--- src/rtl/led_sequence_monitor.sv ---
// rtl/led_sequence_monitor.sv - passive checker for the up/down bounce sequence on the LED bus
module led_sequence_monitor #(
   parameter int WIDTH        = 4,
   parameter int STALL_CYCLES = 8000000,
   parameter int STALL_W      = 24
) (
   input  logic             clk,
   input  logic             rst_btn,
   input  logic             clear,
   input  logic [WIDTH-1:0] led,
   output logic [2:0]       state,
   output logic             err_pulse,
   output logic             err,
   output logic [7:0]       err_count,
   output logic [7:0]       round_count
);

   typedef enum logic [2:0] {
      S_IDLE       = 3'd0,
      S_UP         = 3'd1,
      S_DOWN       = 3'd2,
      S_PAUSE_UP   = 3'd3,
      S_PAUSE_DOWN = 3'd4,
      S_LOST       = 3'd5
   } state_t;

   localparam logic [WIDTH-1:0]   LED_ZERO   = '0;
   localparam logic [WIDTH-1:0]   LED_ONE    = {{(WIDTH-1){1'b0}}, 1'b1};
   localparam logic [WIDTH-1:0]   LED_MAX    = '1;
   localparam logic [STALL_W-1:0] STALL_MAX  = STALL_W'(STALL_CYCLES);
   localparam logic [STALL_W-1:0] STALL_LAST = STALL_W'(STALL_CYCLES - 1);

   state_t             state_q;
   state_t             state_d;
   logic [WIDTH-1:0]   led_q;
   logic [WIDTH-1:0]   step;
   logic [STALL_W-1:0] stall_cnt;
   logic [STALL_W-1:0] stall_d;
   logic               changed;
   logic               up_step;
   logic               down_step;
   logic               at_zero;
   logic               at_max;
   logic               stall_hit;
   logic               bad;
   logic               round_inc;

   assign state = state_q;

   // Classify the step between the previous sample and the current LED value.
   always_comb begin
      step      = led - led_q;
      changed   = (led != led_q);
      up_step   = changed && (step == LED_ONE);
      down_step = changed && (step == LED_MAX);
      at_zero   = (led_q == LED_ZERO);
      at_max    = (led_q == LED_MAX);
      // This sample would be the STALL_CYCLES-th unchanged one in a row.
      stall_hit = (stall_cnt >= STALL_LAST);
      if (changed) begin
         stall_d = '0;
      end else if (stall_cnt == STALL_MAX) begin
         stall_d = stall_cnt;
      end else begin
         stall_d = stall_cnt + 1'b1;
      end
   end

   // Next phase of the bounce sequence, plus error and turnaround strobes.
   always_comb begin
      state_d   = state_q;
      bad       = 1'b0;
      round_inc = 1'b0;
      case (state_q)
         S_IDLE: begin
            if (changed) begin
               if (up_step && at_zero) begin
                  state_d = S_UP;
               end else begin
                  bad     = 1'b1;
                  state_d = S_LOST;
               end
            end
         end
         S_UP, S_PAUSE_UP: begin
            if (changed) begin
               if (up_step && !at_max) begin
                  state_d = S_UP;
               end else if (down_step && at_max) begin
                  state_d = S_DOWN;
               end else begin
                  bad     = 1'b1;
                  state_d = S_LOST;
               end
            end else if ((state_q == S_UP) && stall_hit) begin
               state_d = S_PAUSE_UP;
            end
         end
         S_DOWN, S_PAUSE_DOWN: begin
            if (changed) begin
               if (down_step && !at_zero) begin
                  state_d = S_DOWN;
               end else if (up_step && at_zero) begin
                  state_d   = S_UP;
                  round_inc = 1'b1;
               end else begin
                  bad     = 1'b1;
                  state_d = S_LOST;
               end
            end else if ((state_q == S_DOWN) && stall_hit) begin
               state_d = S_PAUSE_DOWN;
            end
         end
         S_LOST: begin
            // Resynchronise on the first legal step; stalls are not tracked here.
            if (up_step) begin
               state_d = S_UP;
            end else if (down_step) begin
               state_d = S_DOWN;
            end else if (changed) begin
               bad = 1'b1;
            end
         end
         default: begin
            state_d = S_IDLE;
         end
      endcase
   end

   // Register the sample, stall timer, phase and error/round bookkeeping; clear overrides all but the sample.
   always_ff @(posedge clk or negedge rst_btn) begin
      if (!rst_btn) begin
         led_q       <= '0;
         stall_cnt   <= '0;
         state_q     <= S_IDLE;
         err_pulse   <= 1'b0;
         err         <= 1'b0;
         err_count   <= 8'd0;
         round_count <= 8'd0;
      end else begin
         led_q <= led;
         if (clear) begin
            stall_cnt   <= '0;
            state_q     <= S_IDLE;
            err_pulse   <= 1'b0;
            err         <= 1'b0;
            err_count   <= 8'd0;
            round_count <= 8'd0;
         end else begin
            stall_cnt <= stall_d;
            state_q   <= state_d;
            err_pulse <= bad;
            if (bad) begin
               err <= 1'b1;
               if (err_count != 8'hFF) begin
                  err_count <= err_count + 8'd1;
               end
            end
            if (round_inc) begin
               round_count <= round_count + 8'd1;
            end
         end
      end
   end

endmodule

--- config.mk ---
export PLATFORM = asap7
export DESIGN_NAME = led_sequence_monitor
export DESIGN_NICKNAME = d
export VERILOG_FILES = /design/src/rtl/led_sequence_monitor.sv
export SDC_FILE = /design/constraint.sdc
export NUM_CORES = 1
export LEC_CHECK = 0
export BUFFER_PORTS_ARGS = -buffer_cell BUFx2_ASAP7_75t_R
export CORE_MARGIN = 1.2
export CORE_UTILIZATION = 50
export CORNER = WC
export CTS_BUF_LIST = BUFx16f_ASAP7_75t_R
export DETAILED_ROUTE_END_ITERATION = 16
export GPL_ROUTABILITY_DRIVEN = 0
export GPL_TIMING_DRIVEN = 0
export MAX_ROUTING_LAYER = M5
export PLACE_DENSITY = 0.73
export RECOVER_POWER = 25
export SLEW_MARGIN = 40
export SYNTH_ARGS = -nofsm -noshare
export SYNTH_HDL_FRONTEND = slang
export SYNTH_SLANG_ARGS = --single-unit
--- constraint.sdc ---
# times in ps, capacitances in fF
create_clock -name clk -period 700 [get_ports clk]
set_input_delay 70 -clock clk [delete_from_list [all_inputs] [get_ports clk]]
set_output_delay 70 -clock clk [all_outputs]
set_load 10 [all_outputs]
==> impl_metrics.py <==
metrics = {
    "sta": {
        "setup_viol": 0,
        "finalHoldViolations": 0,
        "fin_ws_ps": 17.0,
        "worst_pin_slew_ps": 162,
        "tns_ps": 0,
        "period_needed_ps": 683,
        "post-route-period-util": 0.976,
        "whs_ps": 7.91,
        "fin_worst_skew_ps": 4.69,
        "fmax_ghz": 1.46,
        "slew_headroom": 0.495,
        "drv_slew": 0,
    },
    "setup_path": {
        "endpoint_kind": "flip-flop",
        "arrival_ps": 707,
        "cp_data_required_time_ps": 724,
        "cp-start-kind": "flip-flop",
        "cp_max_fo": 7,
        "r2r_cells": 10,
        "crit_type": "flip-flop to flip-flop",
    },
    "layout": {
        "n_antenna_cell": 0,
        "fin_nets": 400,
        "design_area_sq_um": 51.0,
        "stdcell_count": 459,
        "drive_above_1_share": 0.308,
        "syn_to_final_growth_pct": 20.3,
        "utilization": 0.627,
    },
    "global_routing": {
        "grt_overflow": 0,
        "grt_first_pass_wirelength_um": 1190,
        "grt_pass1_vias": 2645,
        "grt_max_degree": 26,
        "use_m3": 0.138,
        "m2_usage": 0.151,
        "grt_busiest_layer": "M2",
        "globalRouteTotalUtil": 0.0856,
        "m4_usage": 0.0127,
    },
    "detailed_routing": {
        "via_count": 2909,
        "ant_nets": 0,
        "routed_wl_um": 713,
        "dr.pass1.iters": 4,
        "drt_iter0_drc": 97,
        "drc_errors": 0,
        "wl_per_cell_um": 1.55,
        "vias_per_cell": 6.34,
    },
    "pwr": {
        "total_power_uw": 201,
        "switchingPower_uw": 81.2,
        "ir_drop_uv": 1870,
        "leakage_nw": 538,
        "power_density_nw_per_um2": 3940,
        "clkPwrFrac": 0.315,
        "comb_power_share": 0.429,
        "p_seq_frac": 0.256,
        "switching_share": 0.404,
        "intPower_uw": 119,
    },
    "run_status": {
        "status": "complete, no violations",
    },
    "yosys": {
        "synthCells": 299,
        "syn-cell-area_sq_um": 42.4,
        "syn_avg_cell_area_sq_um": 0.142,
        "seq_area_frac_synth": 0.438,
        "synth_cell_types": 31,
        "ys_ff_latch": 49,
        "yosys_warnings": 1,
    },
    "worst_hold_path": {
        "min_path_type": "input port to asynchronous set/reset pin",
    },
    "clocking": {
        "holdBufCountCts": 0,
        "clk_latency_ps": 57,
        "cts_tree": "done",
        "cts_buffers": 5,
        "cts_resized": 0,
        "path_clk_slew_ps": 17,
        "clock_path_buffers": 2,
        "cts_max_level": 2,
        "cts_num_sinks": 49,
        "root_buffer": "BUFx16f",
    },
    "floorplan": {
        "ios": 28,
        "die_w_um": 11.6,
        "die_y_um": 11.6,
        "row_count": 33,
        "coreArea_sq_um": 81.3,
        "dieArea_sq_um": 135,
        "initial_core_util": 0.521,
    },
    "placed_design": {
        "portBuffers": 27,
        "dpl.cell_count": 442,
        "dp.final_hpwl_um": 552,
        "place_area_sq_um": 49.0,
        "place_ws_ps": -17.2,
    },
    "job": {
        "cap_violations": 0,
    },
}
Yosys cell counts (all sizes together):
cell type  count  area, sq um
AOI21          5        0.583
AO221          3        0.437
OR4           13         1.33
TIEHI          1       0.0437
AO22           1        0.131
NOR2           4        0.350
OR3           18         1.57
AO32           1        0.117
AND5           2        0.233
NAND2         26         2.27
OR2           15         1.31
NAND3          2        0.321
DFFASRHQN     49         18.6
AOI22          2        0.292
AO21           1       0.0875
BUF           14         1.02
OAI21         20         2.33
INV           31         1.36
AND2          15         1.31
OA33           1        0.146
AND3          33         2.90
AND4           5        0.510
AOI211         1        0.175
XOR2           9         1.44
OA21           4        0.408
FA             1        0.204
OA211         11         1.28
XNOR2          6        0.962
AOI221         1        0.204
OR5            4        0.467
timing repair:
action | in CTS | in global routing
setup buffers | 2 | 7
pin swaps | 2 | 1
endpoints found under the setup margin | 2 | 8
cells in the final DEF (no fill, tap or decap), drive strengths merged, types with 4 or more instances in the layout:
cell type,count
OR3,18
AND4,5
OAI21,20
XNOR2,6
OR5,4
TIEHI,49
AND3,33
BUF,57
NAND2,26
NOR2,4
AOI21,5
OA211,11
XOR2,9
OR2,15
DFFASRHQN,49
AND2,15
INV,34
OA21,4
OR4,13
cell type report:
type / count / area [sq um]
buffer: 14 / 1.02
clock buffer: 5 / 1.60
timing repair buffer: 38 / 2.78
inverter: 31 / 1.36
tap: 66 / 1.92
fill: 472 / 30.3
sequential: 49 / 18.6
tie: 49 / 2.14
clock inverter: 3 / 0.175
multi-input combinational: 204 / 21.4
power groups by stage:
| stage | Sequential (mW) | Combinational, mW | Clock, mW |
|---|---|---|---|
| 6_report | 0.0515 | 0.0861 | 0.0633 |
| 2_1_floorplan | 0.0516 | 0.0732 | 0 |
| 5_1_grt | 0.0519 | 0.0899 | 0.0659 |
| 3_5_place_dp | 0.0524 | 0.0866 | 0 |
| 3_3_place_gp | 0.0523 | 0.0850 | 0 |
| 4_1_cts | 0.0516 | 0.0869 | 0.0641 |
worst max-delay path: stages, from the launching register on:
cell and delay (ps):
DFFASRHQNx1 77, BUFx2 45, NOR2x1 31, FAx1 84, BUFx3 40, OR4x1 67, OR5x1 90, OR2x2 56
OR5x1 84, XNOR2x2 48, AND2x2 27
logic make-up after synthesis:
group | count (synthesis) | synth area share
AOI/OAI and AO/OA | 51 | 0.146
DFF | 49 | 0.438
buffers and inverters | 45 | 0.0561
other | 1 | 0.00103
and+or+nand+nor | 137 | 0.297
adders and majority gates | 1 | 0.00482
xor gates and xnor gates | 15 | 0.0568
sequential cells by signal (all words and copies together), names as in the netlist:
| name | cells |
|---|---|
| stall_cnt | 24 |
| err_count | 8 |
| round_count | 8 |
| led_q | 4 |
| state | 3 |
| err | 1 |
| err_pulse | 1 |
path summary, 6_finish.rpt:
check / end / slack (ps) / start
hold / removal: err_count[1] / 8 / rst_btn
max in group asynchronous: stall_cnt[8] / 577 / rst_btn
hold reg to reg: err / 84 / err
setup reg to reg: round_count[7] / 17 / led_q[0]
setup / recovery: round_count[7] / 17 / led_q[0]
min in group clk: led_q[3] / 23 / led[3]
layer usage:
layer / part of all wire / routed length [um] / vias to the layer above
M7: 0 / 0 / -
M6: 0 / 0 / 0
M5: 0.025 / 18 / 0
M4: 0.048 / 34 / 20
M3: 0.52 / 370 / 99
M2: 0.41 / 290 / 1619
M1: - / - / 1171
(Power assumes the default switching activity.)
